The PDK used here is ASAP7 with modified .lib files: the timing, capacitance and power values were changed, while the .lef, .gds and wire RC files are unchanged. All results below are for the modified .lib, and differ from what the original PDK gives.

--- src/rtl/keypad_pkg.sv ---
// Shared types and constants for the 4x4 keypad scanner.
package keypad_pkg;

  localparam int unsigned KEY_ROWS       = 4;
  localparam int unsigned KEY_COLS       = 4;
  localparam int unsigned KEY_CODE_WIDTH = 4;
  localparam int unsigned ROW_IDX_W      = $clog2(KEY_ROWS);
  localparam int unsigned COL_IDX_W      = $clog2(KEY_COLS);

  typedef enum logic [1:0] {
    SCAN,
    DEBOUNCE,
    PRESENT,
    RELEASE
  } keypad_state_e;

  typedef struct packed {
    logic [ROW_IDX_W-1:0] row;
    logic [COL_IDX_W-1:0] col;
  } key_code_t;

  // Index of the lowest active-low row; caller guarantees at least one is low.
  function automatic logic [ROW_IDX_W-1:0] lowest_low_row(input logic [KEY_ROWS-1:0] rows);
    lowest_low_row = '0;
    for (int i = KEY_ROWS - 1; i >= 0; i--) begin
      if (!rows[i]) lowest_low_row = ROW_IDX_W'(i);
    end
  endfunction

endpackage

--- src/rtl/row_synchronizer.sv ---
// Parameterized 2-flop synchronizer for asynchronous active-low inputs; resets to all ones.
module row_synchronizer #(
  parameter int unsigned WIDTH = 4
) (
  input  logic             clk_i,
  input  logic             rst_i,
  input  logic [WIDTH-1:0] async_i,
  output logic [WIDTH-1:0] sync_o
);

  logic [WIDTH-1:0] meta_q;
  logic [WIDTH-1:0] sync_q;

  always_ff @(posedge clk_i) begin
    if (rst_i) begin
      meta_q <= '1;
      sync_q <= '1;
    end else begin
      meta_q <= async_i;
      sync_q <= meta_q;
    end
  end

  assign sync_o = sync_q;

endmodule

--- src/rtl/keypad_scanner.sv ---
// Column-scanning 4x4 keypad reader: debounces press and release and hands
// one key code per press downstream over valid/ready.
module keypad_scanner
  import keypad_pkg::*;
#(
  parameter int unsigned SETTLE_CYCLES   = 64,
  parameter int unsigned DEBOUNCE_CYCLES = 500000
) (
  input  logic                      i_CLOCK_POS,
  input  logic                      i_RESET_POS,
  input  logic [KEY_ROWS-1:0]       i_VECTOR_ROW,
  output logic [KEY_COLS-1:0]       o_VECTOR_COLUMN,
  output logic [KEY_CODE_WIDTH-1:0] o_VECTOR_KEY,
  output logic                      o_BIT_VALID,
  input  logic                      i_BIT_READY,
  output logic                      o_BIT_PRESSED
);

  localparam int unsigned SETTLE_W = $clog2(SETTLE_CYCLES + 1);
  localparam int unsigned DEB_W    = $clog2(DEBOUNCE_CYCLES + 1);

  logic [KEY_ROWS-1:0]  rows_sync;

  keypad_state_e        state_q,    state_d;
  logic [COL_IDX_W-1:0] idx_q,      idx_d;
  logic [SETTLE_W-1:0]  settle_q,   settle_d;
  logic [DEB_W-1:0]     deb_q,      deb_d;
  logic [KEY_ROWS-1:0]  cap_rows_q, cap_rows_d;
  key_code_t            key_q,      key_d;
  logic                 valid_q,    valid_d;
  logic                 pressed_q,  pressed_d;
  logic [KEY_COLS-1:0]  col_q,      col_d;

  row_synchronizer #(
    .WIDTH (KEY_ROWS)
  ) u_row_sync (
    .clk_i   (i_CLOCK_POS),
    .rst_i   (i_RESET_POS),
    .async_i (i_VECTOR_ROW),
    .sync_o  (rows_sync)
  );

  // Next-state and output logic.
  always_comb begin
    state_d    = state_q;
    idx_d      = idx_q;
    settle_d   = settle_q;
    deb_d      = deb_q;
    cap_rows_d = cap_rows_q;
    key_d      = key_q;
    valid_d    = valid_q;
    pressed_d  = pressed_q;

    case (state_q)
      SCAN: begin
        if (settle_q == SETTLE_W'(SETTLE_CYCLES - 1)) begin
          settle_d = '0;
          if (rows_sync != '1) begin
            cap_rows_d = rows_sync;
            key_d.row  = lowest_low_row(rows_sync);
            key_d.col  = idx_q;
            deb_d      = '0;
            state_d    = DEBOUNCE;
          end else begin
            idx_d = idx_q + COL_IDX_W'(1);
          end
        end else begin
          settle_d = settle_q + SETTLE_W'(1);
        end
      end

      DEBOUNCE: begin
        if (rows_sync != cap_rows_q) begin
          deb_d    = '0;
          settle_d = '0;
          state_d  = SCAN;
        end else if (deb_q == DEB_W'(DEBOUNCE_CYCLES - 1)) begin
          deb_d     = '0;
          valid_d   = 1'b1;
          pressed_d = 1'b1;
          state_d   = PRESENT;
        end else begin
          deb_d = deb_q + DEB_W'(1);
        end
      end

      PRESENT: begin
        // A release here is ignored; RELEASE waits for the rows to go quiet.
        if (i_BIT_READY) begin
          valid_d = 1'b0;
          deb_d   = '0;
          state_d = RELEASE;
        end
      end

      RELEASE: begin
        if (rows_sync != '1) begin
          deb_d = '0;
        end else if (deb_q == DEB_W'(DEBOUNCE_CYCLES - 1)) begin
          deb_d     = '0;
          settle_d  = '0;
          pressed_d = 1'b0;
          idx_d     = idx_q + COL_IDX_W'(1);
          state_d   = SCAN;
        end else begin
          deb_d = deb_q + DEB_W'(1);
        end
      end

      default: state_d = SCAN;
    endcase

    col_d = ~(KEY_COLS'(1) << idx_d);
  end

  // State and output registers.
  always_ff @(posedge i_CLOCK_POS) begin
    if (i_RESET_POS) begin
      state_q    <= SCAN;
      idx_q      <= '0;
      settle_q   <= '0;
      deb_q      <= '0;
      cap_rows_q <= '1;
      key_q      <= '0;
      valid_q    <= 1'b0;
      pressed_q  <= 1'b0;
      col_q      <= ~KEY_COLS'(1);
    end else begin
      state_q    <= state_d;
      idx_q      <= idx_d;
      settle_q   <= settle_d;
      deb_q      <= deb_d;
      cap_rows_q <= cap_rows_d;
      key_q      <= key_d;
      valid_q    <= valid_d;
      pressed_q  <= pressed_d;
      col_q      <= col_d;
    end
  end

  assign o_VECTOR_COLUMN = col_q;
  assign o_VECTOR_KEY    = key_q;
  assign o_BIT_VALID     = valid_q;
  assign o_BIT_PRESSED   = pressed_q;

endmodule

--- config.mk ---
export PLATFORM = asap7
export DESIGN_NAME = keypad_scanner
export DESIGN_NICKNAME = d
export VERILOG_FILES = /design/src/rtl/keypad_pkg.sv /design/src/rtl/row_synchronizer.sv /design/src/rtl/keypad_scanner.sv
export SDC_FILE = /design/constraint.sdc
export NUM_CORES = 1
export LEC_CHECK = 0
export BC_NLDM_LIB_FILES = /design/modified/asap7sc7p5t_AO_RVT_FF_nldm_211120.lib /design/modified/asap7sc7p5t_INVBUF_RVT_FF_nldm_220122.lib /design/modified/asap7sc7p5t_OA_RVT_FF_nldm_211120.lib /design/modified/asap7sc7p5t_SIMPLE_RVT_FF_nldm_211120.lib /design/modified/asap7sc7p5t_SEQ_RVT_FF_nldm_220123.lib
export BUFFER_PORTS_ARGS = -buffer_cell BUFx4_ASAP7_75t_R
export CAP_MARGIN = 20
export CORE_ASPECT_RATIO = 1.75
export CORE_MARGIN = 1.5
export CORE_UTILIZATION = 25
export CORNER = BC
export CTS_BUF_LIST = BUFx8_ASAP7_75t_R
export CTS_CLUSTER_DIAMETER = 20
export CTS_CLUSTER_SIZE = 40
export DETAILED_ROUTE_END_ITERATION = 10
export GPL_TIMING_DRIVEN = 0
export PLACE_DENSITY = 0.46
export SYNTH_ARGS = -nofsm -noshare
export SYNTH_HDL_FRONTEND = slang
export SYNTH_SLANG_ARGS = --single-unit
export TNS_END_PERCENT = 50
--- constraint.sdc ---
# times in ps, capacitances in fF
create_clock -name i_CLOCK_POS -period 360 [get_ports i_CLOCK_POS]
set_input_delay 18 -clock i_CLOCK_POS [delete_from_list [all_inputs] [get_ports i_CLOCK_POS]]
set_output_delay 18 -clock i_CLOCK_POS [all_outputs]
set_load 0.5 [all_outputs]
--- asap7_excerpts/config.mk ---
# Excerpt of asap7/config.mk
# A value set with ?= is a default, which the design's own settings replace.
export DONT_USE_CELLS          = *x1p*_ASAP7* *xp*_ASAP7*
export DONT_USE_CELLS          += SDF* ICG*
export PLACE_DENSITY ?= 0.60
export MIN_ROUTING_LAYER       ?= M2
export MIN_CLK_ROUTING_LAYER   ?= M4
export MAX_ROUTING_LAYER       ?= M7
--- asap7_excerpts/tech.lef ---
# Excerpt of asap7/lef/asap7_tech_1x_201209.lef
LAYER M1
  TYPE ROUTING ;
  DIRECTION VERTICAL ;
  PITCH 0.036 ;
  WIDTH 0.018 ;
END M1
LAYER M2
  TYPE ROUTING ;
  DIRECTION HORIZONTAL ;
  WIDTH 0.018 ;
  PITCH 0.045 0.036 ;
END M2
LAYER M3
  TYPE ROUTING ;
  DIRECTION VERTICAL ;
  PITCH 0.036 ;
  WIDTH 0.018 ;
END M3
LAYER M4
  TYPE ROUTING ;
  DIRECTION HORIZONTAL ;
  PITCH 0.048 ;
  WIDTH 0.024 ;
END M4
LAYER M5
  TYPE ROUTING ;
  DIRECTION VERTICAL ;
  PITCH 0.048 ;
  WIDTH 0.024 ;
END M5
LAYER M6
  TYPE ROUTING ;
  DIRECTION HORIZONTAL ;
  PITCH 0.064 ;
  WIDTH 0.032 ;
END M6
LAYER M7
  TYPE ROUTING ;
  DIRECTION VERTICAL ;
  PITCH 0.064 ;
  WIDTH 0.032 ;
  TYPE ROUTING ;
  DIRECTION VERTICAL ;
END M7
# Excerpt of asap7/lef/asap7sc7p5t_28_R_1x_220121a.lef
SITE asap7sc7p5t
  CLASS CORE ;
  SIZE 0.054 BY 0.270 ;
END asap7sc7p5t
--- asap7_excerpts/setRC.tcl ---
# Excerpt of asap7/setRC.tcl
# kohm/um and fF/um, for estimates until the routed wires are extracted.
set_layer_rc -layer M2 -resistance 4.62311E-02 -capacitance 1.84542E-01
set_layer_rc -layer M3 -resistance 3.63251E-02 -capacitance 1.53955E-01
set_layer_rc -layer M4 -resistance 2.03083E-02 -capacitance 1.89434E-01
set_layer_rc -layer M5 -resistance 1.93005E-02 -capacitance 1.71593E-01
set_layer_rc -layer M6 -resistance 1.18619E-02 -capacitance 1.76146E-01
set_layer_rc -layer M7 -resistance 1.25311E-02 -capacitance 1.47030E-01
set_wire_rc -signal -resistance 3.23151E-02 -capacitance 1.73323E-01
set_wire_rc -clock -resistance 5.13971E-02 -capacitance 1.44549E-01
--- asap7_excerpts/modified/cells.lib ---
/* modified .lib: these are not the original PDK's values */
/* An excerpt, not the whole library; the values are the modified ones that the flow read. Cells:
   for some kinds of gate, the type with the most instances after synthesis of run 1. Some cells of
   the worst setup path after layout of run 1 are included. Delay tables are given for some arcs of
   that path, cut to the rows and columns near its slews and loads. Further tables are examples,
   with their first few index points only. All files have the units and conditions of the first.
   Other cells, attributes and tables are omitted. */
/* /design/modified/asap7sc7p5t_AO_RVT_FF_nldm_211120.lib (modified) */
library (asap7sc7p5t_AO_RVT_FF_nldm_211120) {
  delay_model : table_lookup;
  capacitive_load_unit (1,ff);
  leakage_power_unit : "1pW";
  time_unit : "1ps";
  voltage_unit : "1V";
  input_threshold_pct_fall : 50;
  input_threshold_pct_rise : 50;
  nom_voltage : 0.77;
  output_threshold_pct_fall : 50;
  output_threshold_pct_rise : 50;
  slew_lower_threshold_pct_fall : 10;
  slew_lower_threshold_pct_rise : 10;
  slew_upper_threshold_pct_fall : 90;
  slew_upper_threshold_pct_rise : 90;
  lu_table_template (delay_template_7x7_x1) {
    variable_1 : input_net_transition;
    variable_2 : total_output_net_capacitance;
  }
  cell (AO21x1_ASAP7_75t_R) {
    area : 0.08748;
    leakage_power () {
      value : 103.339;
    }
    pin (Y) {
      direction : output;
      function : "(A1 * A2) + (B)";
      timing () {
        related_pin : "A1";
        timing_sense : positive_unate;
        timing_type : combinational;
        cell_rise (delay_template_7x7_x1) {
          index_1 ("5, 10");
          index_2 ("0.72, 1.44");
          values ( \
            "14.2744, 16.9077", \
            "15.2908, 17.9284" \
          );
        }
      }
    }
    pin (A1) {
      direction : input;
      capacitance : 0.595208;
      rise_capacitance : 0.595208;
      fall_capacitance : 0.587133;
    }
    pin (A2) {
      direction : input;
      capacitance : 0.608806;
      rise_capacitance : 0.608806;
      fall_capacitance : 0.608641;
    }
    pin (B) {
      direction : input;
      capacitance : 0.609084;
      rise_capacitance : 0.601745;
      fall_capacitance : 0.609084;
    }
  }
}
/* /design/modified/asap7sc7p5t_INVBUF_RVT_FF_nldm_220122.lib (modified) */
library (asap7sc7p5t_INVBUF_RVT_FF_nldm_211120) {
  lu_table_template (delay_template_7x7_x1) {
    variable_1 : input_net_transition;
    variable_2 : total_output_net_capacitance;
  }
  cell (BUFx2_ASAP7_75t_R) {
    area : 0.0729;
    leakage_power () {
      value : 120.9;
    }
    pin (Y) {
      direction : output;
      function : "A";
    }
    pin (A) {
      direction : input;
      capacitance : 0.519338;
      rise_capacitance : 0.519338;
      fall_capacitance : 0.519035;
    }
  }
  cell (BUFx6f_ASAP7_75t_R) {
    area : 0.1458;
    pin (Y) {
      direction : output;
      function : "A";
      timing () {
        related_pin : "A";
        timing_sense : positive_unate;
        timing_type : combinational;
        cell_rise (delay_template_7x7_x1) {
          index_1 ("5, 10, 20, 40");
          index_2 ("5.76, 11.52");
          values ( \
            "22.1507, 27.2032", \
            "24.8459, 29.8546", \
            "29.2402, 34.2705", \
            "35.2965, 40.4529" \
          );
        }
      }
    }
    pin (A) {
      direction : input;
      capacitance : 1.19984;
      rise_capacitance : 1.19984;
      fall_capacitance : 1.19666;
    }
  }
  cell (INVx1_ASAP7_75t_R) {
    area : 0.04374;
    leakage_power () {
      value : 45.3365;
    }
    pin (Y) {
      direction : output;
      function : "!A";
      timing () {
        related_pin : "A";
        timing_sense : negative_unate;
        timing_type : combinational;
        cell_rise (delay_template_7x7_x1) {
          index_1 ("5, 10, 20");
          index_2 ("0.72, 1.44");
          values ( \
            "6.94988, 9.59248", \
            "8.92764, 11.8428", \
            "11.7266, 15.5987" \
          );
        }
      }
    }
    pin (A) {
      direction : input;
      capacitance : 0.60167;
      rise_capacitance : 0.601637;
      fall_capacitance : 0.60167;
    }
  }
}
/* /design/modified/asap7sc7p5t_OA_RVT_FF_nldm_211120.lib (modified) */
library (asap7sc7p5t_OA_RVT_FF_nldm_211120) {
  lu_table_template (delay_template_7x7_x1) {
    variable_1 : input_net_transition;
    variable_2 : total_output_net_capacitance;
  }
  power_lut_template (power_template_7x7_x1) {
    variable_1 : input_transition_time;
    variable_2 : total_output_net_capacitance;
  }
  cell (OA21x2_ASAP7_75t_R) {
    area : 0.10206;
    leakage_power () {
      value : 119.577;
    }
    pin (Y) {
      direction : output;
      function : "(A1 * B) + (A2 * B)";
      timing () {
        related_pin : "A2";
        timing_sense : positive_unate;
        timing_type : combinational;
        cell_rise (delay_template_7x7_x1) {
          index_1 ("20, 40, 80");
          index_2 ("5.76, 11.52, 23.04");
          values ( \
            "29.6278, 38.6067, 55.9509", \
            "33.9945, 43.1203, 60.4545", \
            "39.6404, 48.7266, 66.2166" \
          );
        }
      }
      internal_power () {
        related_pin : "B";
        when : "(!A1 * A2)";
        rise_power (power_template_7x7_x1) {
          index_1 ("5, 10, 20");
          index_2 ("1.44, 2.88, 5.76");
          values ( \
            "0.150348, 0.157306, 0.165059", \
            "0.146263, 0.152759, 0.160924", \
            "0.142969, 0.147618, 0.150481" \
          );
        }
      }
    }
    pin (A1) {
      direction : input;
      capacitance : 0.500869;
      rise_capacitance : 0.494197;
      fall_capacitance : 0.500869;
    }
    pin (A2) {
      direction : input;
      capacitance : 0.525277;
      rise_capacitance : 0.525277;
      fall_capacitance : 0.525221;
    }
    pin (B) {
      direction : input;
      capacitance : 0.51542;
      rise_capacitance : 0.51542;
      fall_capacitance : 0.509694;
    }
  }
}
/* /design/modified/asap7sc7p5t_SIMPLE_RVT_FF_nldm_211120.lib (modified) */
library (asap7sc7p5t_SIMPLE_RVT_FF_nldm_250407) {
  lu_table_template (delay_template_7x7) {
    variable_1 : input_net_transition;
    variable_2 : total_output_net_capacitance;
  }
  power_lut_template (power_template_7x7) {
    variable_1 : input_transition_time;
    variable_2 : total_output_net_capacitance;
  }
  cell (AND3x1_ASAP7_75t_R) {
    area : 0.08748;
    cell_leakage_power : 108.33;
    leakage_power () {
      value : 108.33;
    }
    pin (Y) {
      direction : output;
      function : "(A * B * C)";
      timing () {
        related_pin : "A";
        timing_sense : positive_unate;
        timing_type : combinational;
        cell_rise (delay_template_7x7) {
          index_1 ("20, 40, 80");
          index_2 ("0.72, 1.44");
          values ( \
            "25.999, 29.4117", \
            "30.4703, 33.9172", \
            "36.8035, 40.2859" \
          );
        }
      }
    }
    pin (A) {
      direction : input;
      capacitance : 0.777453;
      rise_capacitance : 0.776382;
      fall_capacitance : 0.777453;
    }
    pin (B) {
      direction : input;
      capacitance : 0.728812;
      rise_capacitance : 0.728812;
      fall_capacitance : 0.715518;
    }
    pin (C) {
      direction : input;
      capacitance : 0.768046;
      rise_capacitance : 0.768046;
      fall_capacitance : 0.753839;
    }
  }
  cell (NAND2x1_ASAP7_75t_R) {
    area : 0.08748;
    cell_leakage_power : 98.5808;
    leakage_power () {
      value : 98.5808;
    }
    pin (Y) {
      direction : output;
      function : "(!A) + (!B)";
      timing () {
        related_pin : "B";
        timing_sense : negative_unate;
        timing_type : combinational;
        cell_rise (delay_template_7x7) {
          index_1 ("40, 80");
          index_2 ("1.44, 2.88, 5.76");
          values ( \
            "23.2763, 31.2345, 43.6845", \
            "31.6048, 42.0374, 58.5176" \
          );
        }
      }
      internal_power () {
        related_pin : "B";
        rise_power (power_template_7x7) {
          index_1 ("5, 10");
          index_2 ("0.72, 1.44, 2.88");
          values ( \
            "0.209784, 0.229361, 0.247274", \
            "0.191335, 0.208321, 0.228077" \
          );
        }
      }
    }
    pin (A) {
      direction : input;
      capacitance : 1.31636;
      rise_capacitance : 1.31636;
      fall_capacitance : 1.27528;
    }
    pin (B) {
      direction : input;
      capacitance : 1.31827;
      rise_capacitance : 1.31631;
      fall_capacitance : 1.31827;
    }
  }
  cell (NOR3x1_ASAP7_75t_R) {
    area : 0.16038;
    cell_leakage_power : 80.9728;
    leakage_power () {
      value : 80.9728;
    }
    pin (Y) {
      direction : output;
      function : "(!A * !B * !C)";
      timing () {
        related_pin : "A";
        timing_sense : negative_unate;
        timing_type : combinational;
        cell_rise (delay_template_7x7) {
          index_1 ("5, 10");
          index_2 ("0.72, 1.44, 2.88");
          values ( \
            "7.07303, 9.24921, 13.4328", \
            "8.50955, 10.7149, 14.9103" \
          );
        }
      }
    }
    pin (A) {
      direction : input;
      capacitance : 1.5357;
      rise_capacitance : 1.5357;
      fall_capacitance : 1.53066;
    }
    pin (B) {
      direction : input;
      capacitance : 1.49424;
      rise_capacitance : 1.44153;
      fall_capacitance : 1.49424;
    }
    pin (C) {
      direction : input;
      capacitance : 1.4522;
      rise_capacitance : 1.39375;
      fall_capacitance : 1.4522;
    }
  }
  cell (OR3x1_ASAP7_75t_R) {
    area : 0.08748;
    cell_leakage_power : 70.6225;
    leakage_power () {
      value : 70.6225;
    }
    pin (Y) {
      direction : output;
      function : "(A) + (B) + (C)";
    }
    pin (A) {
      direction : input;
      capacitance : 0.823656;
      rise_capacitance : 0.823656;
      fall_capacitance : 0.822108;
    }
    pin (B) {
      direction : input;
      capacitance : 0.772616;
      rise_capacitance : 0.75784;
      fall_capacitance : 0.772616;
    }
    pin (C) {
      direction : input;
      capacitance : 0.814298;
      rise_capacitance : 0.797785;
      fall_capacitance : 0.814298;
    }
  }
  cell (OR4x1_ASAP7_75t_R) {
    area : 0.10206;
    pin (Y) {
      direction : output;
      function : "(A) + (B) + (C) + (D)";
      timing () {
        related_pin : "C";
        timing_sense : positive_unate;
        timing_type : combinational;
        cell_fall (delay_template_7x7) {
          index_1 ("40, 80, 160");
          index_2 ("0.72, 1.44, 2.88");
          values ( \
            "40.4535, 44.3789, 50.674", \
            "46.5854, 50.6129, 57.1119", \
            "57.378, 61.653, 68.4225" \
          );
        }
      }
    }
    pin (A) {
      direction : input;
      capacitance : 0.827732;
      rise_capacitance : 0.827732;
      fall_capacitance : 0.825779;
    }
    pin (B) {
      direction : input;
      capacitance : 0.773193;
      rise_capacitance : 0.758701;
      fall_capacitance : 0.773193;
    }
    pin (C) {
      direction : input;
      capacitance : 0.771541;
      rise_capacitance : 0.755579;
      fall_capacitance : 0.771541;
    }
    pin (D) {
      direction : input;
      capacitance : 0.794358;
      rise_capacitance : 0.777004;
      fall_capacitance : 0.794358;
    }
  }
  cell (XOR2x2_ASAP7_75t_R) {
    area : 0.16038;
    cell_leakage_power : 212.922;
    leakage_power () {
      value : 212.922;
    }
    pin (Y) {
      direction : output;
      function : "(A * !B) + (!A * B)";
      timing () {
        related_pin : "A";
        timing_sense : non_unate;
        timing_type : combinational;
        cell_rise (delay_template_7x7) {
          index_1 ("5, 10, 20");
          index_2 ("1.44, 2.88");
          values ( \
            "32.1551, 35.7538", \
            "34.1977, 37.8021", \
            "37.7499, 41.3574" \
          );
        }
      }
    }
    pin (A) {
      direction : input;
      capacitance : 0.896243;
      rise_capacitance : 0.826847;
      fall_capacitance : 0.896243;
    }
    pin (B) {
      direction : input;
      capacitance : 0.973566;
      rise_capacitance : 0.973566;
      fall_capacitance : 0.96768;
    }
  }
}
/* /design/modified/asap7sc7p5t_SEQ_RVT_FF_nldm_220123.lib (modified) */
library (asap7sc7p5t_SEQ_RVT_FF_nldm_220123) {
  lu_table_template (delay_template_7x7) {
    variable_1 : input_net_transition;
    variable_2 : total_output_net_capacitance;
  }
  power_lut_template (passive_power_template_7x1) {
    variable_1 : input_transition_time;
  }
  cell (DFFHQNx1_ASAP7_75t_R) {
    area : 0.2916;
    leakage_power () {
      value : 125.079;
    }
    pin (QN) {
      direction : output;
      function : "IQN";
      timing () {
        related_pin : "CLK";
        timing_sense : non_unate;
        timing_type : rising_edge;
        cell_fall (delay_template_7x7) {
          index_1 ("20, 40");
          index_2 ("2.88, 5.76");
          values ( \
            "56.34, 67.2402", \
            "61.1615, 72.0614" \
          );
        }
      }
    }
    pin (CLK) {
      direction : input;
      capacitance : 0.589871;
      rise_capacitance : 0.584717;
      fall_capacitance : 0.589871;
      internal_power () {
        when : "(!D * !QN)";
        fall_power (passive_power_template_7x1) {
          index_1 ("5, 10, 20");
          values ( \
            "0.503657, 0.499592, 0.495973" \
          );
        }
      }
    }
    pin (D) {
      direction : input;
      capacitance : 0.702125;
      rise_capacitance : 0.702125;
      fall_capacitance : 0.699759;
    }
    ff (IQN,IQNN) {
      clocked_on : "CLK";
      next_state : "!D";
    }
  }
}
(results with the modified .lib)
* Word-level counts from Yosys, hierarchy flattened
Cells that the tools add are included.
** Word-level totals
- Flip-flop bits (word level) :: 52
- Output and inout port bits :: 10
** Cells by class
- Add/sub/neg operators :: 3
- Equal/unequal tests :: 16
- Shifts and indexed selects :: 1
- Multiplexer cells :: 36
- Bitwise gates (word level) :: 1
- Reduce and logical (&&, ||, !) cells :: 10
** Operators with widths (number)
- $mux W19 :: 6
- $pmux W19 S4 :: 1
- $mux W2 :: 15
- $mux W7 :: 4
- $pmux W7 S3 :: 1
- $add A19 B1 Y19 const B :: 1
- $eq A19 B19 Y1 const B :: 1
- $ne A2 B2 Y1 const B :: 8
- $pmux W2 S4 :: 1
- $reduce_and A4 Y1 :: 2
- $add A7 B1 Y7 const B :: 1
- $eq A7 B6 Y1 const B :: 1
- $reduce_and A3 Y1 :: 2
- $reduce_and A6 Y1 :: 1
- $mux W1 :: 5
- $reduce_and A5 Y1 :: 1
- $eq A2 B2 Y1 const B :: 2
- $ne A4 B4 Y1 :: 1
- $ne A4 B4 Y1 const B :: 1
- $not A4 Y4 :: 1
- $pmux W1 S2 :: 2
- $pmux W2 S2 :: 1
- $reduce_bool A2 Y1 :: 2
- $shl A1 B2 Y4 const A :: 1
- 5 further kinds :: 5

* Longest topological paths before layout
Gate-level depths: netlist of run 1.
- Depth in word-level cells :: 6
- Mapped depth :: 9

* By module
From an unflattened synthesis of run 1, not the netlist that was laid out.
** Second synthesis, totals
- Cell total of the unflattened synthesis :: 292
- Area total of the unflattened synthesis :: 38.885 µm²
** Modules (own cells, without submodules)
- keypad_scanner :: instances 1, cells an instance 271, area an instance 35.488 µm², sequential area each 12.830 µm²
- row_synchronizer :: instances 1, cells an instance 21, area an instance 3.397 µm², sequential area each 2.333 µm²

* Least setup slack after synthesis of run 1
OpenSTA, ideal clock, no wires.
- Kind :: register to register
- From :: register deb_q[0]
- To :: register deb_q[17]
- Arrival :: 315.0 ps
- Setup slack :: 26.4 ps
- Cell stages (with the launch flop) :: 10
- Period minus slack after synthesis :: 333.6 ps
- Cells stage by stage :: DFFHQNx1 -> BUFx6f -> OR5x1 -> BUFx3 -> OR4x1 -> NOR2x1 -> AND4x1 -> AO21x1 -> OA211x2 -> BUFx6f
** On the way
- Word-level cells in the longest chain between the ends :: 4
- Elaborated cells between the ends (all ways) :: 6
- Those cells by class :: add/sub: 1; eq/ne: 1; mux: 4
** RTL lines
- from (decl) :: line keypad_scanner.sv:27 : logic [DEB_W-1:0] deb_q, deb_d;
- from (signal assigned) :: line keypad_scanner.sv:122 : deb_q <= '0;
- from (signal assigned) :: line keypad_scanner.sv:132 : deb_q <= deb_d;
- $add A19 B1 Y19 / $eq A19 B19 Y1 (equally long branches)
- $mux W19 * :: line keypad_scanner.sv:77, keypad_scanner.sv:99
- $mux W19 (on tied branches) :: line keypad_scanner.sv:97, keypad_scanner.sv:73
- $pmux W19 S4 * :: line keypad_scanner.sv:54 : case (state_q)
Mark *: on every way between the ends. The rest lies on a longest branch, timed or not.
A chain may end at the register's enable or synchronous reset.

* Worst setup path after layout of run 1
- From :: register u_row_sync.sync_q[1] (netlist: u_row_sync.sync_o[1])
- To :: register deb_q[13]
** On the way
- Word-level cells in the longest chain between the ends :: 3
- Elaborated cells between the ends (all ways) :: 7
- Those cells by class :: eq/ne: 3; mux: 3; reduce/logical: 1
** RTL lines
- from (decl) :: line row_synchronizer.sv:12 : logic [WIDTH-1:0] sync_q;
- from (signal assigned) :: line row_synchronizer.sv:20 : sync_q <= meta_q;
- $ne A4 B4 Y1 (on tied branches) :: line keypad_scanner.sv:58, keypad_scanner.sv:97, keypad_scanner.sv:73
- $mux W19, or another cell as far along :: line keypad_scanner.sv:97 : if (rows_sync != '1) begin
- $pmux W19 S4 / $reduce_and A3 Y1 (equally long branches)
Several ways; a longest one is shown, not always the timed one.

* Cells and area after synthesis of run 1, for the excerpt's cell types
** Instances and area
- DFFHQNx1 :: number 52, total area 15.163 µm²
- NAND2x1 :: number 30, total area 2.624 µm²
- INVx1 :: number 25, total area 1.094 µm²
- OR3x1 :: number 15, total area 1.312 µm²
- OA21x2 :: number 13, total area 1.327 µm²
- BUFx2 :: number 12, total area 0.875 µm²
- OR4x1 :: number 11, total area 1.123 µm²
- AND3x1 :: number 11, total area 0.962 µm²
- AO21x1 :: number 10, total area 0.875 µm²
- XOR2x2 :: number 6, total area 0.962 µm²
- BUFx6f :: number 5, total area 0.729 µm²
- NOR3x1 :: number 3, total area 0.481 µm²
- types not in the excerpt (19) :: number 73, total area 8.748 µm²
- total :: number 266, total area 36.275 µm²

* Worst setup path after layout of run 1, arc by arc
With extracted wires. A load is pins plus wire; the timer also models wire resistance, so a delay can differ from the table's value at that load.
** Start of the path
- Kind :: register to register
- Launch clock arrival :: 67.2 ps
** Arcs
- DFFHQNx1 :: arc CLK to QN, edge in and out rise to fall, input wire delay 0.0 ps, input slew 24.8 ps, fanout 6, load 5.61 fF, arc delay 67.2 ps
- OR4x1 :: arc C to Y, edge in and out fall to fall, input wire delay 1.2 ps, input slew 48.4 ps, fanout 1, load 0.64 fF, arc delay 41.3 ps
- BUFx2 :: arc A to Y, edge in and out fall to fall, input wire delay 0.1 ps, input slew 13.2 ps, fanout 10, load 10.86 fF, arc delay 47.1 ps
- NAND2x1 :: arc B to Y, edge in and out fall to rise, input wire delay 2.0 ps, input slew 55.3 ps, fanout 2, load 1.52 fF, arc delay 26.9 ps
- OA21x2 :: arc A2 to Y, edge in and out rise to rise, input wire delay 0.1 ps, input slew 30.5 ps, fanout 6, load 7.73 fF, arc delay 34.3 ps
- OA21x2 :: arc A1 to Y, edge in and out rise to rise, input wire delay 1.3 ps, input slew 32.6 ps, fanout 1, load 1.34 fF, arc delay 25.4 ps
- BUFx6f :: arc A to Y, edge in and out rise to rise, input wire delay 0.1 ps, input slew 10.3 ps, fanout 10, load 9.03 fF, arc delay 27.0 ps
- BUFx6f :: arc A to Y, edge in and out rise to rise, input wire delay 1.8 ps, input slew 23.2 ps, fanout 10, load 9.06 fF, arc delay 32.5 ps
- AND3x1 :: arc A to Y, edge in and out rise to rise, input wire delay 1.9 ps, input slew 23.5 ps, fanout 1, load 0.87 fF, arc delay 27.5 ps
** End of the path
- Arrival :: 404.9 ps
- Data required time :: 415.7 ps
- Setup slack :: 10.8 ps

(results with the modified .lib)
==> results.md, run 1 <==
Detailed routing:
- Detailed routing placed a total of 21 µm of wire on M4.
- The detail route stage leaves a number of antenna-violating nets equal to 0.
- The via count is approximately 2300.
- For this block, wires on M2 add up to roughly 230 µm.
- Dividing the detail-routed wire length by the instance count gives approximately 1.6 µm.
- The remaining design rule violation count is 0.
- After detailed routing, the number of vias per cell comes to approximately 5.5.
- The detailed-routing iteration count for the pre-antenna-repair pass is 3.
- The detailed router used layers up to and including M5.
- The total wire length after detailed routing is approximately 640 µm.
- The wire length on M3 is about 370 µm.
- For this block, the initial DRC count from the detailed router was 54.

Clock tree:
- TritonCTS created 5 clock buffers.
- The clock passes through at most 2 buffers.
- TritonCTS built the clock tree.
- The clock net sink count is 52.
- CTS placed an instance of BUFx8_ASAP7_75t_R at the clock tree root.
- Post-CTS repair changed the size of 0 cells.
- The clock transition time at the flip-flop clock pins of the worst setup and hold paths is 25 ps.
- The clock latency on the worst-skew pair is ~69 ps.
- In this run the number of H-tree levels came out at 2.

Yosys:
- The number of standard cells after synthesis is 266.
- After synthesis, the share of flip-flops with an asynchronous set or reset is 0.
- Sorting the synthesized cells by area gives the leading types as DFFHQNx1_ASAP7_75t_R 42%, NAND2x1_ASAP7_75t_R 7.2%, OA21x2_ASAP7_75t_R 3.7%.
- The total nets after synthesis is around 270.
- The mapped netlist covers around 36 µm².
- By count the netlist is led by 52 x DFFHQNx1_ASAP7_75t_R, 30 x NAND2x1_ASAP7_75t_R, 25 x INVx1_ASAP7_75t_R, 15 x OR3x1_ASAP7_75t_R, 13 x OA21x2_ASAP7_75t_R.
- The portion of the post-synthesis area used by sequential elements is 0.418.
- The largest total area in the synthesized netlist belongs to DFFHQNx1_ASAP7_75t_R.
- The top cell type's share of synthesized area is 0.418.
- A synthesized cell averages 0.136 µm².
- The dominant cell by count in the synthesized netlist is DFFHQNx1_ASAP7_75t_R.
- The most used flip-flop cell after synthesis is DFFHQNx1_ASAP7_75t_R.
- The post-synthesis register bit count is 52.
- The number of unique standard cell types used by synthesis is 31.
- The Yosys warning count is 1.

GRT:
- For this run the aggregate overflow at the end of global routing stands at 0.
- The first global-routing pass estimated between 1000 and 1500 µm of wire.
- The pin count of the biggest net entering global routing is 15.
- The number of global-route vias before repair is about 2100.
- In the global route stage, overall resource usage came out at 0.0347.

Final layout:
- The number of antenna diodes in the final layout is 0.
- The share of layout cells above drive strength 1 is 0.341.
- After routing the design area is approximately 43 µm².
- The count of placed standard cells in the final layout, fillers left out is ~400.
- At the end of the flow, the number of nets in the layout was ~300.
- The growth of design area from synthesis to finish is 17.4%.

STA:
- The worst path needs between 300 and 400 ps of the cycle, external delays included.
- The number of max-slew violations in the final report is 0.
- Derived from the worst setup path, the maximum achievable clock frequency is 2860 MHz.
- The count of final hold-check violations is 0.
- Setup repair after global routing left no endpoint under its margin.
- Summed over all failing endpoints, the final setup total negative slack is 0 ps.
- The post-layout worst setup margin is ~11 ps.
- Setup violations remaining at the end of the flow were counted as 0.
- The share of the clock period used by the worst path after layout is 0.970.
- The clock arrives with 5.05 ps of skew.
- The worst hold-check slack is ~4.2 ps.
- At the pin with the least slew margin, the transition time is roughly 82 ps.
- The worst slew slack as a fraction of its limit is 0.744.

Outcome:
- The flow ran to the end, and the final reports show no timing, DRC or antenna violations.

Floorplan:
- The die is around 19 µm tall.
- For this configuration, the core starts out at a cell density of 0.255.
- The chip width is between 10 and 15 µm.
- After floorplanning, the core was sized to cover 142 µm².
- The site row count is 58.
- The I/O pin total is 17.
- The die covers around 230 µm².

Worst setup path:
- The reg-to-reg critical path endpoint is deb_q[13].
- For flop-to-flop paths, the worst setup slack is 11 ps.
- Data on the critical path arrives at its endpoint at approximately 400 ps.
- Counting cells, the worst reg-to-reg path comes to 8.
- For the worst setup path, the data required time is ~420 ps.
- The type of destination of the critical path is a flip-flop.
- The critical path startpoint category is a flip-flop.
- The setup path with the least slack is of type reg2reg.
- The largest driver fanout on the critical path is 10.
- The reg-to-reg critical path startpoint is u_row_sync.sync_o[1].

Pwr:
- For this design the static power due to leakage is 30.7 nW.
- The worst-case vdd ir drop is between 2000 and 2500 µV.
- The power density over cell area is slightly above 7000 nW/µm².

Hold path:
- The endpoint of the worst hold-timing path is u_row_sync.meta_q[2].
- The start point of the worst hold path is i_VECTOR_ROW[2].
- The worst hold path belongs to the class in2reg.
- Along the worst hold path, the cell count comes to 3.

Run:
- The max-capacitance violation count is 0.

Placed design:
- After detailed placement, the design holds a cell count of ~400.
- The congestion estimate from routability-driven global placement came to a little under 0.5.
- The number of buffers inserted by port buffering is 15.
- The worst setup timing slack at the placement stage is approximately 9 ps.
- Once placement finished, the instance area stood at 41.2 µm².
- The wire-length estimate of the detail-placed layout is between 400 and 500 µm.
==> layout make-up <==
type                    count  area, µm²
fillers                   664       99.5
multi-input cells         167       17.8
plain buffers              22       2.22
repair buffers             21       1.97
well taps                 116       3.38
clock buffers               5      0.875
inverters                  25       1.09
clock inverters             1     0.0875
flip-flops and latches     52       15.2
==> worst max path at each step <==
stage                         start   endpoint  slack (ps)  cells past startpoint
2_1_floorplan              deb_q[0]  deb_q[17]          26                      9
3_3_place_gp            settle_q[0]  deb_q[10]           9                      8
3_5_place_dp            settle_q[0]  deb_q[10]           9                      8
4_1_cts                 settle_q[0]   deb_q[3]          11                      8
5_1_grt        u_row_sync.sync_o[1]  deb_q[13]           2                      8
6_report       u_row_sync.sync_o[1]  deb_q[13]          11                      8
==> metrics by stage <==
step	utilization	total power, mW
final	0.300	0.306
after floorplan	-	0.174
after detailed placement	0.290	0.178
after CTS	0.300	0.310
after global routing	0.300	0.316
after global placement	0.290	0.178
==> where the power goes <==
group          internal (mW)  switching, mW
registers              0.151        0.00267
clock network         0.0559         0.0769
logic                0.00892         0.0109
total                  0.215         0.0905
==> worst max-delay path: stages (launching register included) <==
cell and delay, ps:
DFFHQNx1_ASAP7_75t_R 67, OR4x1_ASAP7_75t_R 41, BUFx2_ASAP7_75t_R 47, NAND2x1_ASAP7_75t_R 27, OA21x2_ASAP7_75t_R 34, OA21x2_ASAP7_75t_R 25, BUFx6f_ASAP7_75t_R 27, BUFx6f_ASAP7_75t_R 33
AND3x1_ASAP7_75t_R 27
==> kinds of logic after synthesis <==
kind of cell / Yosys count / synth area share
simple gates: 100 / 0.258
compound gates: 57 / 0.189
flops: 52 / 0.418
buf+inv: 47 / 0.0912
xor+xnor: 10 / 0.0442
==> layout by cell type, fill, tap and decap left out, drive strengths merged <==
master and count:
AO21 10, BUF 48, AND2 7, NOR2 3, AO32 1, XNOR2 4
NAND2 30, OR4 12, AO22 3, AO221 1, OA211 7, AOI221 1
OR5 5, OR2 10, DFFHQN 52, OA21 13, INV 26, NOR3 3
OA31 1, AND3 13, OAI21 10, XOR2 6, AOI211 7, AOI21 3
AND4 2, OR3 15
==> metal layers <==
| metal | GRT usage | vias to the layer above |
|---|---|---|
| M7 | 0 | - |
| M6 | 0 | 0 |
| M5 | 0.0135 | 0 |
| M4 | 0.00861 | 16 |
| M3 | 0.0836 | 56 |
| M2 | 0.0604 | 1231 |
| M1 | - | 959 |
==> what timing repair did <==
item | CTS | global route
hold buffers | 6 | 0
hold endpoints to repair | 10 | 0
setup buffers | 0 | 0
setup endpoints to repair | 0 | 0
==> state kept, by name (all words and copies together) (netlist names) <==
register / flops
o_BIT_PRESSED: 1
deb_q: 19
u_row_sync.meta_q: 4
o_BIT_VALID: 1
idx_q: 2
settle_q: 7
cap_rows_q: 4
state_q: 2
o_VECTOR_COLUMN: 4
u_row_sync.sync_o: 4
o_VECTOR_KEY: 4
Power figures use the tool's default switching activity.
==> run 2: changes to the inputs <==
--- a/config.mk
+++ b/config.mk
@@ -8,16 +8,18 @@
 export BC_NLDM_LIB_FILES = /design/modified/asap7sc7p5t_AO_RVT_FF_nldm_211120.lib /design/modified/asap7sc7p5t_INVBUF_RVT_FF_nldm_220122.lib /design/modified/asap7sc7p5t_OA_RVT_FF_nldm_211120.lib /design/modified/asap7sc7p5t_SIMPLE_RVT_FF_nldm_211120.lib /design/modified/asap7sc7p5t_SEQ_RVT_FF_nldm_220123.lib
 export BUFFER_PORTS_ARGS = -buffer_cell BUFx4_ASAP7_75t_R
 export CAP_MARGIN = 20
+export CELL_PAD_IN_SITES_DETAIL_PLACEMENT = 1
+export CELL_PAD_IN_SITES_GLOBAL_PLACEMENT = 1
 export CORE_ASPECT_RATIO = 1.75
 export CORE_MARGIN = 1.5
-export CORE_UTILIZATION = 25
+export CORE_UTILIZATION = 50
 export CORNER = BC
 export CTS_BUF_LIST = BUFx8_ASAP7_75t_R
 export CTS_CLUSTER_DIAMETER = 20
 export CTS_CLUSTER_SIZE = 40
 export DETAILED_ROUTE_END_ITERATION = 10
 export GPL_TIMING_DRIVEN = 0
-export PLACE_DENSITY = 0.46
+export PLACE_DENSITY = 0.87
 export SYNTH_ARGS = -nofsm -noshare
 export SYNTH_HDL_FRONTEND = slang
 export SYNTH_SLANG_ARGS = --single-unit
(results with the modified .lib)
==> run 2 against run 1 <==
Clock power about the same; critical endpoint is now deb_q[17]; cell count shrank 8.1%; critical path type unchanged; register-to-register slack lost 2 ps; clock-buffer cell count unchanged; sequential cell count unchanged; clock skew fell by 1.5 ps; first-iteration DRC count is 83% lower; non-clock buffer count did not move; sequential power about the same; largest cell class unchanged; die area shrank 41%.
==> results.md, run 2 (synthesis results as in run 1) <==
STA:
- The share of the clock period used by the worst path after layout is 0.975 (was 0.970).
- The clock skew is 3.56 ps (was 5.05 ps).
- The number of max-slew violations in the final report was 0 (unchanged).
- The worst slew slack as a fraction of its limit came to 0.736 (was 0.744).
- The count of final hold-check violations came to 0 (unchanged).
- The setup TNS is 0 ps (unchanged).
- The slew at the pin with the worst max-slew slack is 84.6 ps (was 81.8 ps).
- The final critical-path required period is 351 ps (was 349 ps).
- The timing-limited maximum frequency is 2850 MHz (was 2860 MHz).
- Unrepaired setup endpoints after global routing: no (unchanged).
- The total of endpoints with negative setup slack in the final report is 0 (unchanged).

Floorplan:
- The chip width was 9.44 µm (was 12.1 µm).
- The I/O pin total is 17 (unchanged).
- The starting utilization of the core area is 0.510 (was 0.255).
- The full die area is 135 µm² (was 229 µm²).
- The die outline height was 14.3 µm (was 18.9 µm).
- The core area was 71.1 µm² (was 142 µm²).
- The site row count is 41 (was 58).

Final layout:
- The growth of design area from synthesis to finish is 14.9% (was 17.4%).
- The most common cell after layout, fill and taps aside is DFFHQNx1_ASAP7_75t_R (unchanged).
- Biggest registers after layout: deb_q (19), settle_q (7) (unchanged).
- The post-layout instance area is 41.7 µm² (was 42.6 µm²).
- The number of filler instances in the final layout was 524 (was 664).
- The register bank with the most flops is deb_q (unchanged).
- The share of layout cells above drive strength 1 is 0.344 (was 0.341).
- The antenna diode count is 0 (unchanged).
- The net count reported at finish is 301 (unchanged).
- The number of flip-flops in the largest register is 19 (unchanged).
- Commonest cells after routing, fill and taps aside: 52 x DFFHQNx1_ASAP7_75t_R, 30 x NAND2x1_ASAP7_75t_R, 25 x INVx1_ASAP7_75t_R, 18 x BUFx2_ASAP7_75t_R (unchanged).

Worst setup path:
- The type of destination of the critical path is a flip-flop (unchanged).
- The path type of the worst setup path was reg2reg (unchanged).
- The worst reg-to-reg path cell count is 9 (was 8).
- The critical path startpoint category was a flip-flop (unchanged).
- The data required time at the worst endpoint was 421 ps (was 416 ps).
- The arrival time of data at the critical path endpoint is 412 ps (was 405 ps).
- The largest driver fanout on the critical path is 10 (unchanged).

GRT:
- The pin count of the biggest net entering global routing came to 16 (was 15).
- The number of global-route vias before repair came to 2337 (was 2143).
- The total global-route track usage came to 0.0595 (was 0.0347).
- The global-route wire length before repair is 1050 µm (was 1020 µm).
- The sum of overflow across all layers after global routing was 0 (unchanged).

Placed design:
- The estimated wirelength of the detail-placed design came to 491 µm (was 485 µm).
- The number of buffers inserted by port buffering is 15 (unchanged).
- The routability-driven placement congestion ratio is 0.523 (was 0.490).
- The placed cell area is 40.2 µm² (was 41.2 µm²).

Clock tree:
- The number of instances resized during post-cts repair is 0 (unchanged).
- The clock root buffer master was BUFx8_ASAP7_75t_R (unchanged).
- The clock latency on the worst-skew pair is 68 ps (was 69 ps).
- The number of clock buffers inserted by TritonCTS came to 5 (unchanged).
- The clock transition time at the flip-flop clock pins of the worst setup and hold paths was 25 ps (about the same).
- The deepest level of the CTS H-tree is 2 (unchanged).
- The number of buffers between clock root and the deepest sink is 2 (unchanged).
- The setup fix buffers added after clock tree synthesis is 0 (unchanged).
- The CTS tree is built (unchanged).
- The clock net sink count came to 52 (unchanged).
- The total of hold buffers inserted after clock tree synthesis was 6 (unchanged).

Detailed routing:
- The wire length on M3 was 372 µm (was 373 µm).
- The total wire length after detailed routing was 631 µm (was 639 µm).
- The number of antenna-violating nets in the routed design is 0 (unchanged).
- The per-cell via count in the routed design is 6.16 (was 5.53).
- The sum of routed wire segments on M2 is 222 µm (was 225 µm).
- The via count was 2316 (was 2262).
- The remaining design rule violation count is 0 (unchanged).
- The detailed-routing iteration count for the pre-antenna-repair pass is 2 (was 3).
- The routed length on M4 is 23 µm (was 21 µm).
- The number of DRC violations after detailed-routing iteration 0 is 9 (was 54).
- The detailed-route wire length per cell came to 1.68 µm (was 1.56 µm).

Pwr:
- The net load switching power is 0.0914 mW (was 0.0905 mW).
- The internal power component is 0.217 mW (was 0.215 mW).
- The leakage power figure is 30.8 nW (was 30.7 nW).
- The switching part of the total was 0.296 (about the same).
- The part of the total power dissipated in sequential elements came to 0.496 (was 0.501).
- The worst-case vdd ir drop is 2370 µV (was 2450 µV).
- The proportion of power drawn by the clock network is 0.439 (was 0.434).
- The share of total power in combinational logic is 0.064 (was 0.065).
- The power density over cell area was 7410 nW/µm² (was 7180 nW/µm²).
- The total chip power is 0.309 mW (was 0.306 mW).

Hold path:
- The path type of the worst min-delay path is in2reg (unchanged).
- The instance count along the most critical hold path is 3 (unchanged).

Outcome:
- Outcome: completed (unchanged).

Run:
- The max-capacitance violation count is 0 (unchanged).
## run 2: cell types whose count changed in the layout (fill, tap and decap cells not counted)
cell	previous run	this run
INVx3_ASAP7_75t_R	0	1
INVx4_ASAP7_75t_R	1	0
INVx5_ASAP7_75t_R	0	1
## run 2: layer usage
layer,track usage,share of wire
M7,0,0
M5,0.0170,0.022
M6,0,0
M2,0.108,0.35
M3,0.143,0.59
M4,0.0149,0.036
## run 2: final cells by class
cell class / count / area [µm²] / share of cell area
Timing Repair Buffer: 21 / 1.97 / 0.0472
Sequential cell: 52 / 15.2 / 0.364
Clock inverter: 2 / 0.175 / 0.00420
Buffer: 22 / 2.22 / 0.0532
Inverter: 25 / 1.09 / 0.0262
Clock buffer: 5 / 0.875 / 0.0210
Multi-Input combinational cell: 167 / 17.8 / 0.427
Tap cell: 82 / 2.39 / 0.0574
## run 2: worst paths after layout
check,startpoint,end,slack [ps]
max,deb_q[0],deb_q[17],9
min,i_VECTOR_ROW[0],u_row_sync.meta_q[0],5
max reg2reg,deb_q[0],deb_q[17],9
min reg2reg,u_row_sync.meta_q[0],u_row_sync.sync_o[0],42
## run 2: power by group through the flow
stage | sequential [mW] | clock, mW | combinational [mW]
2_1_floorplan | 0.159 | 0 | 0.0150
3_3_place_gp | 0.159 | 0 | 0.0185
3_5_place_dp | 0.159 | 0 | 0.0187
4_1_cts | 0.153 | 0.137 | 0.0200
5_1_grt | 0.153 | 0.143 | 0.0209
6_report | 0.153 | 0.136 | 0.0198
## run 2: critical path: stages, from the launching register on
cell	delay, ps
DFFHQNx1_ASAP7_75t_R	49
BUFx6f_ASAP7_75t_R	31
OR5x1_ASAP7_75t_R	37
BUFx3_ASAP7_75t_R	39
OR4x1_ASAP7_75t_R	60
NOR2x1_ASAP7_75t_R	25
AND4x1_ASAP7_75t_R	37
AO21x1_ASAP7_75t_R	18
OA211x2_ASAP7_75t_R	23
BUFx6f_ASAP7_75t_R	21
## run 2: per-stage QoR
| step | hold slack [ps] | setup slack [ps] | utilization | instances |
|---|---|---|---|---|
| detailed placement | 41.0 | 7.86 | 0.565 | 363 |
| CTS | 4.03 | 11.2 | 0.586 | 376 |
| finish | 4.90 | 8.91 | 0.586 | 376 |
| global route | 3.52 | 2.62 | 0.586 | 376 |
| global placement | 40.0 | 10.4 | 0.565 | 363 |
| floorplan | 25.2 | 26.4 | - | 266 |
==> run 3: changes to the inputs <==
--- a/config.mk
+++ b/config.mk
@@ -5,6 +5,7 @@
 export SDC_FILE = /design/constraint.sdc
 export NUM_CORES = 1
 export LEC_CHECK = 0
+export ABC_AREA = 1
 export BC_NLDM_LIB_FILES = /design/modified/asap7sc7p5t_AO_RVT_FF_nldm_211120.lib /design/modified/asap7sc7p5t_INVBUF_RVT_FF_nldm_220122.lib /design/modified/asap7sc7p5t_OA_RVT_FF_nldm_211120.lib /design/modified/asap7sc7p5t_SIMPLE_RVT_FF_nldm_211120.lib /design/modified/asap7sc7p5t_SEQ_RVT_FF_nldm_220123.lib
 export BUFFER_PORTS_ARGS = -buffer_cell BUFx4_ASAP7_75t_R
 export CAP_MARGIN = 20
@@ -22,5 +23,7 @@
 export PLACE_DENSITY = 0.87
 export SYNTH_ARGS = -nofsm -noshare
 export SYNTH_HDL_FRONTEND = slang
+export SYNTH_HIERARCHICAL = 1
+export SYNTH_MINIMUM_KEEP_SIZE = 0
 export SYNTH_SLANG_ARGS = --single-unit
 export TNS_END_PERCENT = 50
(results with the modified .lib)
==> run 3 against run 2 <==
Critical path depth rose by 1; sequential cell count is the same; sequential power is essentially flat; maximum frequency is 8.9% higher; critical path type unchanged; largest power group unchanged; highest routed layer unchanged.
==> results.md, run 3 <==
Floorplan:
- The die outline height came to 16.0 µm (was 14.3 µm).
- The site row count was 47 (was 41).
- The chip width was 10.4 µm (was 9.44 µm).
- The I/O pin total came to 17 (unchanged).
- The starting utilization of the core area came to 0.516 (was 0.510).
- The full die area is 167 µm² (was 135 µm²).
- The core area is 93.9 µm² (was 71.1 µm²).

Detailed routing:
- The remaining design rule violation count came to 0 (unchanged).
- The detailed-route wire length per cell is 1.69 µm (was 1.68 µm).
- The number of DRC violations after detailed-routing iteration 0 is 28 (was 9).
- The per-cell via count in the routed design was 5.81 (was 6.16).
- The detailed-routing iteration count for the pre-antenna-repair pass is 3 (was 2).
- The via count is 3081 (was 2316).
- The number of antenna-violating nets in the routed design is 0 (unchanged).
- The total wire length after detailed routing was 894 µm (was 631 µm).

Worst setup path:
- The critical path startpoint category is a flip-flop (unchanged).
- The reg-to-reg critical path endpoint is o_VECTOR_KEY[3] (was deb_q[17]).
- The cell type of the slowest stage on the worst timing path is DFFHQNx1_ASAP7_75t_R (was OR4x1_ASAP7_75t_R).
- The reg-to-reg critical path startpoint is settle_q[0] (was deb_q[0]).
- The type of destination of the critical path is a flip-flop (unchanged).
- Sequence of cells on the critical path: NOR2x1 > INVx2 > NOR2x2 > NAND2x1 > NOR3x1 > INVx2 > NOR2x1 > INVx2 > AO21x1 > AND2x2 (was BUFx6f > OR5x1 > BUFx3 > OR4x1 > NOR2x1 > AND4x1 > AO21x1 > OA211x2 > BUFx6f).
- The arrival time of data at the critical path endpoint is 383 ps (was 412 ps).
- The most prevalent standard cell on the critical path is INVx2_ASAP7_75t_R (was BUFx6f_ASAP7_75t_R).
- The data required time at the worst endpoint is 420 ps (was 421 ps).
- The largest driver fanout on the critical path was 9 (was 10).
- The delay of the slowest cell on the worst path was 66 ps (was 60 ps).
- The path type of the worst setup path is reg2reg (unchanged).
- The worst reg-to-reg path cell count was 10 (was 9).
- The reg-to-reg setup timing slack was 38 ps (was 9 ps).

Yosys:
- Most frequent cells after synthesis: 66 x INVx1_ASAP7_75t_R, 60 x NOR2x1_ASAP7_75t_R, 52 x DFFHQNx1_ASAP7_75t_R, 42 x NAND2x1_ASAP7_75t_R, 39 x OAI21x1_ASAP7_75t_R (was 52 x DFFHQNx1_ASAP7_75t_R, 30 x NAND2x1_ASAP7_75t_R, 25 x INVx1_ASAP7_75t_R, 15 x OR3x1_ASAP7_75t_R, 13 x OA21x2_ASAP7_75t_R).
- The dominant cell by count in the synthesized netlist is INVx1_ASAP7_75t_R (was DFFHQNx1_ASAP7_75t_R).
- The cell area after technology mapping was 48.5 µm² (was 36.3 µm²).
- The post-synthesis register bit count is 52 (unchanged).
- The most used flip-flop cell after synthesis is DFFHQNx1_ASAP7_75t_R (unchanged).
- The top cell type's share of synthesized area was 0.313 (was 0.418).
- The average size of a mapped cell is 0.120 µm² (was 0.136 µm²).
- The number of unique standard cell types used by synthesis was 30 (was 31).
- The portion of the post-synthesis area used by sequential elements was 0.313 (was 0.418).
- The largest area contributor in the synthesized netlist is DFFHQNx1_ASAP7_75t_R (unchanged).
- The fraction of synthesis flops using an asynchronous set or reset pin is 0 (unchanged).
- Cell types occupying the most area after synthesis: DFFHQNx1_ASAP7_75t_R 31%, NOR2x1_ASAP7_75t_R 11%, OAI21x1_ASAP7_75t_R 9.4% (was DFFHQNx1_ASAP7_75t_R 42%, NAND2x1_ASAP7_75t_R 7.2%, OA21x2_ASAP7_75t_R 3.7%).
- The number of standard cells after synthesis is 404 (was 266).
- The total nets after synthesis is 411 (was 273).
- The Yosys warning count came to 33 (was 1).

STA:
- The timing-limited maximum frequency is 3100 MHz (was 2850 MHz).
- The number of max-slew violations in the final report is 0 (unchanged).
- The worst hold-check slack is 4.40 ps (was 4.90 ps).
- The worst slew slack as a fraction of its limit is 0.713 (was 0.736).
- The count of final hold-check violations was 0 (unchanged).
- The setup TNS is 0 ps (unchanged).
- The slew at the pin with the worst max-slew slack is 91.8 ps (was 84.6 ps).
- The final critical-path required period was 322 ps (was 351 ps).
- The share of the clock period used by the worst path after layout is 0.896 (was 0.975).
- Unrepaired setup endpoints after global routing: no (unchanged).
- The total of endpoints with negative setup slack in the final report is 0 (unchanged).
- The clock skew is 4.06 ps (was 3.56 ps).

Hold path:
- The start point of the worst hold path was i_BIT_READY (was i_VECTOR_ROW[0]).
- The endpoint of the worst hold-timing path is o_BIT_VALID (was u_row_sync.meta_q[0]).
- The path type of the worst min-delay path is in2reg (unchanged).
- The instance count along the most critical hold path is 5 (was 3).

GRT:
- The M3 routing resource usage after global routing is 0.175 (was 0.143).
- The total global-route track usage is 0.0687 (was 0.0595).
- The most congested layer reported by global routing is M3 (unchanged).
- The M4 track demand over resource is 0.0110 (was 0.0149).
- The global-route wire length before repair is 1480 µm (was 1050 µm).
- The pin count of the biggest net entering global routing is 18 (was 16).
- The M2 track demand over resource in global routing is 0.115 (was 0.108).
- The sum of overflow across all layers after global routing came to 0 (unchanged).
- The number of global-route vias before repair is 3190 (was 2337).

Pwr:
- The worst-case vdd ir drop is 3100 µV (was 2370 µV).
- The power density over cell area came to 6040 nW/µm² (was 7410 nW/µm²).
- The total chip power is 0.331 mW (was 0.309 mW).
- The leakage power figure was 42.7 nW (was 30.8 nW).

Clock tree:
- The CTS tree is built (unchanged).
- The number of buffers between clock root and the deepest sink is 2 (unchanged).
- The clock transition time at the flip-flop clock pins of the worst setup and hold paths is 26 ps (was 25 ps).
- The number of clock buffers inserted by TritonCTS is 5 (unchanged).
- The setup fix buffers added after clock tree synthesis is 0 (unchanged).
- The clock latency on the worst-skew pair was 69 ps (was 68 ps).
- The deepest level of the CTS H-tree is 2 (unchanged).
- The clock net sink count is 52 (unchanged).
- The clock root buffer master is BUFx8_ASAP7_75t_R (unchanged).

Placed design:
- The number of buffers inserted by port buffering came to 16 (was 15).
- The estimated wirelength of the detail-placed design was 718 µm (was 491 µm).
- The placed cell area came to 52.9 µm² (was 40.2 µm²).
- The routability-driven placement congestion ratio was 0.550 (was 0.523).

Final layout:
- The post-route core utilization is 0.584 (was 0.586).
- The multi-input logic area was 27.6 µm² (was 17.8 µm²).
- The area taken by flip-flops and latches is 15.2 µm² (unchanged).
- The number of filler instances in the final layout is 715 (was 524).
- The most common cell after layout, fill and taps aside is INVx1_ASAP7_75t_R (was DFFHQNx1_ASAP7_75t_R).
- The antenna diode count is 0 (unchanged).
- The post-layout instance area was 54.8 µm² (was 41.7 µm²).
- The number of flip-flops in the largest register was 19 (unchanged).
- The net count reported at finish was 442 (was 301).
- Commonest cells after routing, fill and taps aside: 66 x INVx1_ASAP7_75t_R, 60 x NOR2x1_ASAP7_75t_R, 52 x DFFHQNx1_ASAP7_75t_R, 42 x NAND2x1_ASAP7_75t_R, 39 x OAI21x1_ASAP7_75t_R (was 52 x DFFHQNx1_ASAP7_75t_R, 30 x NAND2x1_ASAP7_75t_R, 25 x INVx1_ASAP7_75t_R, 18 x BUFx2_ASAP7_75t_R).
- The register bank with the most flops is deb_q (unchanged).
- The growth of design area from synthesis to finish is 13.1% (was 14.9%).
- Biggest registers after layout: deb_q (19), settle_q (7) (unchanged).
- The share of layout cells above drive strength 1 came to 0.257 (was 0.344).

Run:
- The max-capacitance violation count came to 0 (unchanged).

Outcome:
- Outcome: completed (unchanged).
==> run 3: cell types whose count changed in the layout (fill, tap and decap cells not counted), sizes merged, moves of 5 or more <==
| cell | before | now |
|---|---|---|
| OR5 | 5 | 0 |
| AOI21 | 3 | 25 |
| INV | 27 | 82 |
| OR4 | 12 | 0 |
| NAND2 | 30 | 50 |
| NOR2 | 3 | 65 |
| OR2 | 10 | 0 |
| OAI21 | 10 | 39 |
| OR3 | 15 | 0 |
| OA211 | 7 | 1 |
| NOR3 | 3 | 12 |
==> run 3: logic make-up (layout without fill, tap and decap cells) <==
family	count (synthesis)	count (layout)	synth area share
AOI/OAI and AO/OA	89	89	0.212
DFF	52	52	0.313
xor gates and xnor gates	11	11	0.0364
buffers and inverters	99	131	0.119
and+or+nand+nor	153	153	0.320
==> run 3: report_power, final <==
| group | total, mW | leakage [nW] | internal [mW] | switching, mW |
|---|---|---|---|---|
| Clock | 0.150 | 1.43 | 0.0614 | 0.0886 |
| Combinational | 0.0280 | 34.6 | 0.0108 | 0.0171 |
| Sequential | 0.153 | 6.67 | 0.151 | 0.00253 |
| Total | 0.331 | 42.7 | 0.223 | 0.108 |
==> run 3: cell type report <==
cell class / instances / share of cell area
clock buffers: 5 / 0.0160
clock inverters: 3 / 0.00904
repair buffers: 24 / 0.0404
plain buffers: 19 / 0.0354
flip-flops and latches: 52 / 0.277
multi-input cells: 253 / 0.503
well taps: 94 / 0.0500
inverters: 80 / 0.0697
==> run 3: layer usage <==
| metal | wire (µm) | share of wire |
|---|---|---|
| M7 | 0 | 0 |
| M6 | 0 | 0 |
| M5 | 27 | 0.030 |
| M4 | 23 | 0.026 |
| M3 | 551 | 0.62 |
| M2 | 292 | 0.33 |
==> run 3: timing repair <==
action	in CTS	in global routing
hold buffers	8	0
endpoints found under the setup margin	0	0
endpoints found under the hold margin	4	0
resized for setup	0	0
==> run 3: stage by stage <==
stage                     setup slack (ps)  instances
after floorplan                       66.9        404
after global placement                41.7        514
after detailed placement              36.7        514
after CTS                             38.3        530
after global routing                  25.8        530
final                                 37.5        530
==> run 3: worst max path at each step <==
stage,from,to,slack (ps),depth (start not counted)
2_1_floorplan,deb_q[0],settle_q[0],67,11
3_3_place_gp,settle_q[0],o_VECTOR_KEY[3],42,10
3_5_place_dp,settle_q[0],o_VECTOR_KEY[3],37,10
4_1_cts,settle_q[0],o_VECTOR_KEY[3],38,10
5_1_grt,settle_q[0],o_VECTOR_KEY[3],26,10
6_report,settle_q[0],o_VECTOR_KEY[3],38,10
==> run 3: critical path: cells and delay by family (launching register included) <==
kind / cells / cell delay [ps]
AOI/OAI and AO/OA: 1 / 20
buffers and inverters: 3 / 72
DFF: 1 / 66
and+or+nand+nor: 6 / 152
